[src/rtl/cam_pkg.sv]
// Shared types and constants for the camera frame writer: FSM state encoding
// and the pixel/word geometry of the packed RGB565 stream.
package cam_pkg;

  typedef enum logic [1:0] {
    ST_IDLE    = 2'd0,
    ST_ARMED   = 2'd1,
    ST_CAPTURE = 2'd2,
    ST_FLUSH   = 2'd3
  } cam_wr_state_t;

  localparam int PIX_W  = 16;
  localparam int WORD_W = 32;

  localparam logic [3:0] BE_FULL = 4'b1111;
  localparam logic [3:0] BE_LOW  = 4'b0011;

endpackage

[src/rtl/cam_frame_writer_if.sv]
// Avalon-MM write-master bus between the frame writer and the frame RAM
// interconnect.
interface cam_frame_writer_if #(
    parameter int ADDR_W = 13
);
    // Handshake: a write completes in the cycle where avm_write is high and
    // avm_waitrequest is low; while stalled the master holds address, data and
    // byteenable stable. avm_chipselect always equals avm_write.
    logic [ADDR_W-1:0] avm_address;
    logic [3:0]        avm_byteenable;
    logic              avm_chipselect;
    logic              avm_write;
    logic [31:0]       avm_writedata;
    logic              avm_waitrequest;

    modport master (
        output avm_address,
        output avm_byteenable,
        output avm_chipselect,
        output avm_write,
        output avm_writedata,
        input  avm_waitrequest
    );

    modport slave (
        input  avm_address,
        input  avm_byteenable,
        input  avm_chipselect,
        input  avm_write,
        input  avm_writedata,
        output avm_waitrequest
    );

endinterface

[src/rtl/cam_wr_fifo.sv]
// Small synchronous write FIFO; the head entry is read straight from the
// storage registers and forced to zero while empty.
module cam_wr_fifo #(
    parameter int W     = 49,
    parameter int DEPTH = 4
) (
    input  logic         clk,
    input  logic         reset_n,
    input  logic         push_i,
    input  logic [W-1:0] din_i,
    input  logic         pop_i,
    output logic [W-1:0] dout_o,
    output logic         full_o,
    output logic         empty_o,
    output logic         one_left_o
);

    localparam int PW = (DEPTH > 1) ? $clog2(DEPTH) : 1;
    localparam logic [PW:0] CNT_FULL = (PW+1)'(DEPTH);

    logic [W-1:0]  mem_q [DEPTH];
    logic [PW-1:0] wr_ptr_q, rd_ptr_q;
    logic [PW:0]   cnt_q;
    logic          push_ok, pop_ok;

    assign full_o     = (cnt_q == CNT_FULL);
    assign empty_o    = (cnt_q == '0);
    assign one_left_o = (cnt_q == (PW+1)'(1));

    // A push into a full FIFO is still taken when the head leaves this cycle.
    assign pop_ok  = pop_i & ~empty_o;
    assign push_ok = push_i & (~full_o | pop_ok);

    assign dout_o = empty_o ? '0 : mem_q[rd_ptr_q];

    always_ff @(posedge clk) begin
        if (push_ok) mem_q[wr_ptr_q] <= din_i;
    end

    always_ff @(posedge clk or negedge reset_n) begin
        if (!reset_n) begin
            wr_ptr_q <= '0;
            rd_ptr_q <= '0;
            cnt_q    <= '0;
        end else begin
            if (push_ok) wr_ptr_q <= wr_ptr_q + 1'b1;
            if (pop_ok)  rd_ptr_q <= rd_ptr_q + 1'b1;
            case ({push_ok, pop_ok})
                2'b10:   cnt_q <= cnt_q + 1'b1;
                2'b01:   cnt_q <= cnt_q - 1'b1;
                default: cnt_q <= cnt_q;
            endcase
        end
    end

endmodule

[src/rtl/cam_frame_writer.sv]
// Packs the RGB565 camera stream two pixels per word and writes each frame
// into the frame RAM through an Avalon-MM write master behind a small FIFO.
module cam_frame_writer
    import cam_pkg::*;
#(
    parameter int ADDR_W     = 13,
    parameter int FIFO_DEPTH = 4
) (
    input  logic                 clk,
    input  logic                 reset_n,
    input  logic                 start,
    input  logic [ADDR_W-1:0]    base_addr,
    input  logic [ADDR_W:0]      len_words,
    input  logic                 pix_valid,
    input  logic [PIX_W-1:0]     pix_data,
    input  logic                 pix_sof,
    input  logic                 pix_eof,
    cam_frame_writer_if.master   avm,
    output logic                 busy,
    output logic                 done,
    output logic                 overflow,
    output logic [ADDR_W:0]      words_written,
    output cam_wr_state_t        dbg_state
);

    localparam int ENTRY_W = ADDR_W + 4 + WORD_W;

    cam_wr_state_t     state_q, state_d;
    logic [ADDR_W-1:0] base_q, base_d;
    logic [ADDR_W:0]   len_q, len_d;
    logic [ADDR_W:0]   k_q, k_d, k_inc;
    logic              half_q, half_d;
    logic [PIX_W-1:0]  lo_q, lo_d;
    logic              ovf_q, ovf_d;
    logic [ADDR_W:0]   words_q, words_d;
    logic              done_q, done_d;

    logic               push, pop, pix_acc;
    logic [3:0]         push_be;
    logic [WORD_W-1:0]  push_data;
    logic [ADDR_W-1:0]  push_addr;
    logic [ENTRY_W-1:0] fifo_dout;
    logic               fifo_full, fifo_empty, fifo_one;

    cam_wr_fifo #(
        .W     (ENTRY_W),
        .DEPTH (FIFO_DEPTH)
    ) u_fifo (
        .clk        (clk),
        .reset_n    (reset_n),
        .push_i     (push),
        .din_i      ({push_addr, push_be, push_data}),
        .pop_i      (pop),
        .dout_o     (fifo_dout),
        .full_o     (fifo_full),
        .empty_o    (fifo_empty),
        .one_left_o (fifo_one)
    );

    assign avm.avm_address    = fifo_dout[ENTRY_W-1 -: ADDR_W];
    assign avm.avm_byteenable = fifo_dout[WORD_W+3 -: 4];
    assign avm.avm_writedata  = fifo_dout[WORD_W-1:0];
    assign avm.avm_write      = ~fifo_empty;
    assign avm.avm_chipselect = ~fifo_empty;

    assign pop       = ~fifo_empty & ~avm.avm_waitrequest;
    assign k_inc     = k_q + 1'b1;
    assign push_addr = base_q + k_q[ADDR_W-1:0];
    assign pix_acc   = pix_valid & (((state_q == ST_ARMED) & pix_sof) | (state_q == ST_CAPTURE));

    always_comb begin
        state_d   = state_q;
        base_d    = base_q;
        len_d     = len_q;
        k_d       = k_q;
        half_d    = half_q;
        lo_d      = lo_q;
        ovf_d     = ovf_q;
        words_d   = pop ? words_q + 1'b1 : words_q;
        done_d    = 1'b0;
        push      = 1'b0;
        push_be   = BE_FULL;
        push_data = '0;

        case (state_q)
            ST_IDLE: begin
                if (start) begin
                    base_d  = base_addr;
                    len_d   = len_words;
                    ovf_d   = 1'b0;
                    words_d = '0;
                    k_d     = '0;
                    half_d  = 1'b0;
                    state_d = (len_words == '0) ? ST_FLUSH : ST_ARMED;
                end
            end
            ST_ARMED, ST_CAPTURE: begin
                if (pix_acc) begin
                    state_d = ST_CAPTURE;
                    if (half_q) begin
                        push      = 1'b1;
                        push_data = {pix_data, lo_q};
                        half_d    = 1'b0;
                    end else if (pix_eof) begin
                        push      = 1'b1;
                        push_be   = BE_LOW;
                        push_data = {{PIX_W{1'b0}}, pix_data};
                    end else begin
                        half_d = 1'b1;
                        lo_d   = pix_data;
                    end
                    // A dropped word still advances k so later words land at their own address.
                    if (push) k_d = k_inc;
                    if (pix_eof || (push && (k_inc == len_q))) state_d = ST_FLUSH;
                end
            end
            ST_FLUSH: begin
                if (fifo_empty || (fifo_one && pop)) begin
                    state_d = ST_IDLE;
                    done_d  = 1'b1;
                end
            end
            default: state_d = ST_IDLE;
        endcase

        if (push && fifo_full && !pop) ovf_d = 1'b1;
    end

    always_ff @(posedge clk or negedge reset_n) begin
        if (!reset_n) begin
            state_q <= ST_IDLE;
            base_q  <= '0;
            len_q   <= '0;
            k_q     <= '0;
            half_q  <= 1'b0;
            lo_q    <= '0;
            ovf_q   <= 1'b0;
            words_q <= '0;
            done_q  <= 1'b0;
        end else begin
            state_q <= state_d;
            base_q  <= base_d;
            len_q   <= len_d;
            k_q     <= k_d;
            half_q  <= half_d;
            lo_q    <= lo_d;
            ovf_q   <= ovf_d;
            words_q <= words_d;
            done_q  <= done_d;
        end
    end

    assign busy          = (state_q != ST_IDLE);
    assign done          = done_q;
    assign overflow      = ovf_q;
    assign words_written = words_q;
    assign dbg_state     = state_q;

endmodule

[src/flat_wrapper.sv]
// flat-port wrapper written by rule: the top's interface ports become plain ports
module cam_frame_writer_flat import cam_pkg::*;
#(
    parameter int ADDR_W     = 13,
    parameter int FIFO_DEPTH = 4
)
  (clk, reset_n, start, base_addr, len_words, pix_valid, pix_data, pix_sof, pix_eof, busy, done, overflow, words_written, dbg_state, avm_avm_address, avm_avm_byteenable, avm_avm_chipselect, avm_avm_write, avm_avm_writedata, avm_avm_waitrequest);
  cam_frame_writer_if #(.ADDR_W(ADDR_W)) avm_i ();
  input  logic clk;
  input  logic reset_n;
  input  logic start;
  input  logic [ADDR_W-1:0] base_addr;
  input  logic [ADDR_W:0] len_words;
  input  logic pix_valid;
  input  logic [PIX_W-1:0] pix_data;
  input  logic pix_sof;
  input  logic pix_eof;
  output logic busy;
  output logic done;
  output logic overflow;
  output logic [ADDR_W:0] words_written;
  output cam_wr_state_t dbg_state;
  output wire logic [$bits(avm_i.avm_address)-1:0] avm_avm_address;
  output wire logic [$bits(avm_i.avm_byteenable)-1:0] avm_avm_byteenable;
  output wire logic [$bits(avm_i.avm_chipselect)-1:0] avm_avm_chipselect;
  output wire logic [$bits(avm_i.avm_write)-1:0] avm_avm_write;
  output wire logic [$bits(avm_i.avm_writedata)-1:0] avm_avm_writedata;
  input wire logic [$bits(avm_i.avm_waitrequest)-1:0] avm_avm_waitrequest;
  assign avm_avm_address = avm_i.avm_address;
  assign avm_avm_byteenable = avm_i.avm_byteenable;
  assign avm_avm_chipselect = avm_i.avm_chipselect;
  assign avm_avm_write = avm_i.avm_write;
  assign avm_avm_writedata = avm_i.avm_writedata;
  assign avm_i.avm_waitrequest = avm_avm_waitrequest;
  cam_frame_writer #(.ADDR_W(ADDR_W), .FIFO_DEPTH(FIFO_DEPTH)) u_core (.clk(clk), .reset_n(reset_n), .start(start), .base_addr(base_addr), .len_words(len_words), .pix_valid(pix_valid), .pix_data(pix_data), .pix_sof(pix_sof), .pix_eof(pix_eof), .avm(avm_i), .busy(busy), .done(done), .overflow(overflow), .words_written(words_written), .dbg_state(dbg_state));
endmodule
[config.mk]
export PLATFORM = asap7
export DESIGN_NAME = cam_frame_writer_flat
export DESIGN_NICKNAME = d
export VERILOG_FILES = /design/src/rtl/cam_pkg.sv /design/src/rtl/cam_frame_writer_if.sv /design/src/rtl/cam_wr_fifo.sv /design/src/rtl/cam_frame_writer.sv /design/src/flat_wrapper.sv
export SDC_FILE = /design/constraint.sdc
export NUM_CORES = 1
export LEC_CHECK = 0
export BUFFER_PORTS_ARGS = -buffer_cell BUFx2_ASAP7_75t_R
export CORE_MARGIN = 0.5
export CORE_UTILIZATION = 55
export CORNER = BC
export CTS_CLUSTER_DIAMETER = 15
export DETAILED_ROUTE_END_ITERATION = 6
export GPL_TIMING_DRIVEN = 1
export MAX_ROUTING_LAYER = M5
export PLACE_DENSITY = 0.79
export SETUP_SLACK_MARGIN = 30.0
export SLEW_MARGIN = 20
export SYNTH_ARGS = -nofsm -noshare
export SYNTH_HDL_FRONTEND = slang
export SYNTH_HIERARCHICAL = 1
export SYNTH_MINIMUM_KEEP_SIZE = 0
export SYNTH_SLANG_ARGS = --single-unit
export TNS_END_PERCENT = 1
[constraint.sdc]
# times in ps, capacitances in fF
create_clock -name clk -period 360 [get_ports clk]
set_input_delay 36 -clock clk [delete_from_list [all_inputs] [get_ports clk]]
set_output_delay 36 -clock clk [all_outputs]
set_load 1 [all_outputs]
== Word-level counts from Yosys, hierarchy flattened ==
Memory sizes are Yosys's and may differ from the RTL's.
Index checks and enable logic that the tools add are counted.

* Register bits: 83
* RAM bits: 196
* Input port bits: 50
* Logic and storage cells: 106
* Memories: 1

* Add/sub/neg operators: 7
* Equality and inequality tests: 12
* Mux-type cells: 40
* Bitwise logic cells: 12
* Reductions and logical operators: 22

{| class="wikitable"
|+ Memories
! name !! words !! bits a word !! read ports !! clocked after Yosys merged registers in !! wr ports !! RTL line !! text
|-
| u_core.u_fifo.mem_q || 4 || 49 || 1 || 0 || 1 || cam_wr_fifo.sv:21 || <nowiki>logic [W-1:0] mem_q [DEPTH];</nowiki>
|}

{| class="wikitable"
|+ Operators by type and width
! kind !! count
|-
| 32-bit two-way mux || 3
|-
| 14-bit two-way mux || 6
|-
| 49-bit two-way mux || 1
|-
| 14-bit by 1-bit adder with 14-bit output, second input constant || 2
|-
| 14-bit one-hot mux with 2 select lines || 1
|-
| 1-bit two-way mux || 17
|-
| 16-bit two-way mux || 1
|-
| 4-bit two-way mux || 4
|-
| 14-bit == test || 1
|-
| 14-bit logical NOT || 1
|-
| 13-bit adder || 1
|-
| 2-bit nonzero test || 5
|-
| 2-bit two-way mux || 4
|-
| 4-bit AND reduction || 2
|-
| 2-bit == test, second input constant || 3
|-
| 2-bit one-hot mux with 3 select lines || 1
|-
| 3-bit one-hot mux with 2 select lines || 1
|-
| 3-bit AND reduction || 2
|-
| 1-bit bitwise AND || 5
|-
| 1-bit NOT || 5
|-
| 2-bit by 1-bit adder with 2-bit output, second input constant || 2
|-
| 2-bit by 1-bit == test with 1-bit output, second input constant || 2
|-
| 1-bit logical AND || 4
|-
| 2-bit by 1-bit != test with 1-bit output, second input constant || 2
|-
| other kinds (13) || 17
|}

== Depth between registers and ports, before layout ==
* Depth in word-level cells: 12
* Mapped depth: 16
* Depth with buffers taken out: 14

== Modules after synthesis ==
Netlist, hierarchy kept.

{| class="wikitable"
|+ Modules (own cells, without submodules)
! module !! times used !! cells each !! area each (µm²) !! seq. area each (µm²)
|-
| cam_wr_fifo || 1 || 1076 || 137.008 || 59.807
|-
| cam_frame_writer || 1 || 505 || 68.876 || 28.810
|}

== Worst setup path after synthesis ==
Ideal clock, no wire load.

* Kind: register to register
* From: register u_core.u_fifo.cnt_q[0]
* To: register u_core.words_q[13] (netlist: u_core/words_written[13])
* Arrival: 347.3 ps
* Data required time: 345.4 ps
* Path slack: -1.9 ps
* Stages on the path, launching flop included: 13
* Buffers on the path: 2
* Cells stage by stage: DFFASRHQNx1 > NAND2x2 > OR2x2 > BUFx2 > BUFx2 > INVx1 > OR5x1 > OR3x2 > OR4x2 > OR4x2 > OR3x2 > XNOR2x1 > AND2x4

* Longest elaborated chain between the ends: 6

{| class="wikitable"
|+ RTL lines
! element !! RTL line !! text
|-
| start, declared || cam_wr_fifo.sv:23 || <nowiki>logic [PW:0] cnt_q;</nowiki>
|-
| start signal, assigned || cam_wr_fifo.sv:49 || <nowiki>2'b10: cnt_q <= cnt_q + 1'b1;</nowiki>
|-
| start signal, assigned || cam_wr_fifo.sv:50 || <nowiki>2'b01: cnt_q <= cnt_q - 1'b1;</nowiki>
|-
| start signal, assigned || cam_wr_fifo.sv:51 || <nowiki>default: cnt_q <= cnt_q;</nowiki>
|-
| 3-bit logical NOT * || cam_wr_fifo.sv:27 || <nowiki>assign empty_o = (cnt_q == '0);</nowiki>
|-
| named net u_core.fifo_empty || cam_frame_writer.sv:43 || <nowiki>logic fifo_full, fifo_empty, fifo_one;</nowiki>
|-
| 1-bit NOT * || cam_frame_writer.sv:66 || <nowiki>assign pop = ~fifo_empty & ~avm.avm_waitrequest;</nowiki>
|-
| 1-bit bitwise AND * || cam_frame_writer.sv:66 ||
|-
| 14-bit two-way mux * || cam_frame_writer.sv:79 || <nowiki>words_d = pop ? words_q + 1'b1 : words_q;</nowiki>
|-
| 14-bit two-way mux || cam_frame_writer.sv:87 || <nowiki>if (start) begin</nowiki>
|-
| 14-bit two-way mux * || cam_frame_writer.sv:85 || <nowiki>case (state_q)</nowiki>
|-
| named net u_core.words_d[13] || cam_frame_writer.sv:35 || <nowiki>logic [ADDR_W:0] words_q, words_d;</nowiki>
|-
| end signal, assigned || cam_frame_writer.sv:148 || <nowiki>words_q <= words_d;</nowiki>
|-
| end, declared || cam_frame_writer.sv:35 ||
|}

Mark *: on every way through the listed nets, which the timed path passes. The rest lies on a longest branch.
A chain may end at the register's enable or synchronous reset.

== Final worst setup path ==
* From: register u_core.base_q[0]
* To: memory u_core.u_fifo.mem_q[1][47]

* Longest elaborated chain between the ends: 1

{| class="wikitable"
|+ RTL lines
! element !! RTL line !! text
|-
| start, declared || cam_frame_writer.sv:29 || <nowiki>logic [ADDR_W-1:0] base_q, base_d;</nowiki>
|-
| start signal, assigned || cam_frame_writer.sv:142 || <nowiki>base_q <= base_d;</nowiki>
|-
| 13-bit adder || cam_frame_writer.sv:68 || <nowiki>assign push_addr = base_q + k_q[ADDR_W-1:0];</nowiki>
|-
| named net u_core.push_addr[11] || cam_frame_writer.sv:41 || <nowiki>logic [ADDR_W-1:0] push_addr;</nowiki>
|-
| end, declared || cam_wr_fifo.sv:21 ||
|}

The timed path passes the listed nets, and every way through them passes these cells.

==> reports/results.tsv <==
metric	value	unit
path_cells	NOR2x1 > FAx1 > MAJx2 > MAJx2 > INVx2 > FAx1 > MAJx2 > MAJx2 > MAJx2 > MAJx2 > MAJx2 > MAJx2 > XNOR2x2 > AO21x2	
fin_nets	1895	
status	complete, no violations	
p_per_area	28300	nW/µm²
worst_slew_pin_slew	173	ps
synth_adder_area_share	1.19	%
yosys.area_share.simple	17.9	%
crit_family	adder cells	
final_layout_size_suffix_gt1_share	32.2	%
placeableCoreArea	370	µm²
numCtsBuffers	34	
slowest_delay	45	ps
grt_max_degree	106	
r2r_slack	26	ps
synth_ff_type	DFFHQNx1	
final.setup_skew	5.94	ps
cp-start-kind	flip-flop	
period_share	92.9	%
num_rows	71	
placed_cells	1837	
pin_count	120	
mappedNetlistArea	206	µm²
fin_setup_tns	0	ps
synth_xor_xnor_area_share	3.29	%
ys_ff_latch	279	
drtAntennaViolNets	0	
endpoint	u_core/u_fifo/mem_q[1][47]$_DFFE_PP_	
grt_pass1_wl	6.54	mm
drcViolationCount	0	
vias	14413	
required	422	ps
syn_area_per_cell	0.130	µm²
path_buf_inv	1	
die_y	20.3	µm
portBuffers	119	
grt-ovfl-total	0	
synth_cells	1581	
cts.clk_slew.worst_paths	12	ps
drt-total-wl	4.07	mm
start_util	55.7	%
path_depth	14	
cpMostUsedCell	MAJx2	
ys_seq_area_share	43.0	%
critPathLaunch	u_core/base_q[0]$_DFFE_PN0P_	
period_needed	334	ps
crit_type	flip-flop to flip-flop	
synth_compound_area_share	25.8	%
cts_root_buffer	BUFx4	
multi_input_area	99.2	µm²
worstHoldPathType	primary input to async pin	
cp_max_fo	4	
async_flop_share	29.7	%
die_w	20.3	µm
clkSinkCount	279	
grt_usage	15.7	%
critPathSlowestCell	DFFASRHQNx1	
routabilityCongestion	0.587	
fp.dieArea	414	µm²
post_drt_wl_per_cell	2.02	µm
r2r_end	u_core/u_fifo/mem_q[1][47]$_DFFE_PP_	
grt_pass1_vias	13445	
htree_num_levels	2	
ys_types	43	
diodes	0	
synth_comb_area_leader	compound AO/OA/AOI/OAI gates	
fmax	2990	MHz
place_hpwl	2.55	mm
ys_warn_count	34	
slew_headroom	45.9	%
final_cells	2009	
cp-end-kind	flip-flop	
vias_per_cell	7.17	
maxCapViolCount	0	
cts_tree	built	
final_max_slew_viol_count	0	
cts_buffer_depth	3	
rsz0062_at_grt	yes	
ir_drop	9550	µV
r2r_start	u_core/base_q[0]$_DFFE_PN0P_	
p_leak	134	nW
hold_violations	0	
first_pass_iters	4	
synthToLayoutAreaGrowth	13.2	%
fillCellCount	1816	
insertion_delay	73	ps
seq_area	88.6	µm²
worstPathArrival	396	ps
drt-initial-drc-count	344	
setup-violations-final	0	
total_power	6.59	mW
reg2reg_depth	14	
-- layout by cell type (no fill, tap or decap), types with 55 or more instances in the layout --
cell and n:
AND3x1 55, OA211x2 107, AO21x1 250, DFFHQNx1 196, NAND2x1 121, NOR2x1 173, DFFASRHQNx1 83, OA21x2 64
INVx1 173, TIEHIx1 91, BUFx2 241
-- layer usage --
| layer | up-vias | GRT usage, % | routed length [µm] |
|---|---|---|---|
| M4 | 118 | 2.21 | 360 |
| M2 | 7783 | 27.7 | 1510 |
| M6 | 0 | - | 0 |
| M1 | 5684 | - | - |
| M5 | 0 | 2.59 | 110 |
| M7 | - | - | 0 |
| M3 | 828 | 26.1 | 2090 |
-- cell type report --
cell class                 instances  share of cell area [%]
tap                              142                    1.78
sequential                       279                    38.0
clock inverter                     4                   0.219
inverter                         175                    3.30
tie                               91                    1.71
multi-input combinational        997                    42.6
clock buffer                      57                    3.64
timing repair buffer             264                    8.74
-- report_power, final --
part | internal (mW) | switching (mW) | leakage [nW]
registers | 2.04 | 0.449 | 39.9
logic | 1.63 | 1.45 | 86.4
clock network | 0.590 | 0.428 | 7.35
total | 4.26 | 2.33 | 134
-- kinds of logic (layout without fill, tap and decap cells) --
kind of cell	after synthesis	in the layout
other	2	91
DFF	279	279
and+or+nand+nor	412	412
buffers and inverters	303	500
adders and majority gates	17	17
AOI/OAI and AO/OA	526	526
xor gates and xnor gates	42	42
-- worst min-delay path by stage --
stage | from | endpoint | slack, ps | cells after the start
finish | reset_n | u_core/base_q[12]$_DFFE_PN0P_ | 2 | 2
global route | pix_data[0] | u_core/lo_q[0]$_DFFE_PN0P_ | 1 | 4
CTS | pix_data[0] | u_core/lo_q[0]$_DFFE_PN0P_ | 2 | 4
detailed placement | u_core/u_fifo/mem_q[1][28]$_DFFE_PP_ | u_core/u_fifo/mem_q[1][28]$_DFFE_PP_ | 46 | 2
global placement | u_core/u_fifo/mem_q[1][10]$_DFFE_PP_ | u_core/u_fifo/mem_q[1][10]$_DFFE_PP_ | 46 | 2
floorplan | reset_n | u_core/base_q[0]$_DFFE_PN0P_ | 19 | 0
-- timing repair --
item / CTS / global route
hold endpoints to repair: 177 / 1
setup endpoints to repair: 5 / 42
resized for setup: 0 / 0
setup buffers: 2 / 0
pin swaps: 2 / 0
hold buffers: 107 / 2
-- stage by stage --
stage | worst slack, ps | utilization (%) | hold WS, ps | instance area [µm²]
floorplan | 11.5 | - | 19.1 | 210
global placement | 19.1 | 58.4 | 45.8 | 216
detailed placement | 13.8 | 58.4 | 45.9 | 216
CTS | 25.5 | 63.0 | 1.81 | 233
global route | 17.9 | 63.0 | 1.18 | 233
finish | 25.7 | 63.0 | 1.99 | 233
-- registers in the layout, summed over array words and instances, names as in the netlist --
register / cells
u_core/lo_q: 16
u_core/half_q: 1
u_core/len_q: 14
u_core/done: 1
u_core/u_fifo/rd_ptr_q: 2
u_core/base_q: 13
u_core/overflow: 1
u_core/words_written: 14
u_core/dbg_state: 2
u_core/u_fifo/cnt_q: 3
u_core/u_fifo/wr_ptr_q: 2
u_core/k_q: 14
u_core/u_fifo/mem_q: 196
-- worst register-to-register path: stages (launching register included) --
cell         delay [ps]
DFFASRHQNx1          45
NOR2x1               15
FAx1                 19
MAJx2                26
MAJx2                23
INVx2                 8
FAx1                 17
MAJx2                25
MAJx2                22
MAJx2                21
MAJx2                22
MAJx2                21
MAJx2                20
XNOR2x2              24
AO21x2               15
-- cell usage after synthesis (all sizes together), types with 27 or more instances --
master / n / share of area, %
BUF: 128 / 5.0
OA211: 107 / 6.1
DFFHQN: 196 / 28
INV: 175 / 3.7
NAND2: 122 / 5.2
NOR2: 173 / 7.4
OA21: 64 / 3.2
XNOR2: 27 / 2.1
AND3: 55 / 2.3
DFFASRHQN: 83 / 15
AOI21: 53 / 3.0
AO21: 260 / 11
Power figures use the tool's default switching activity.
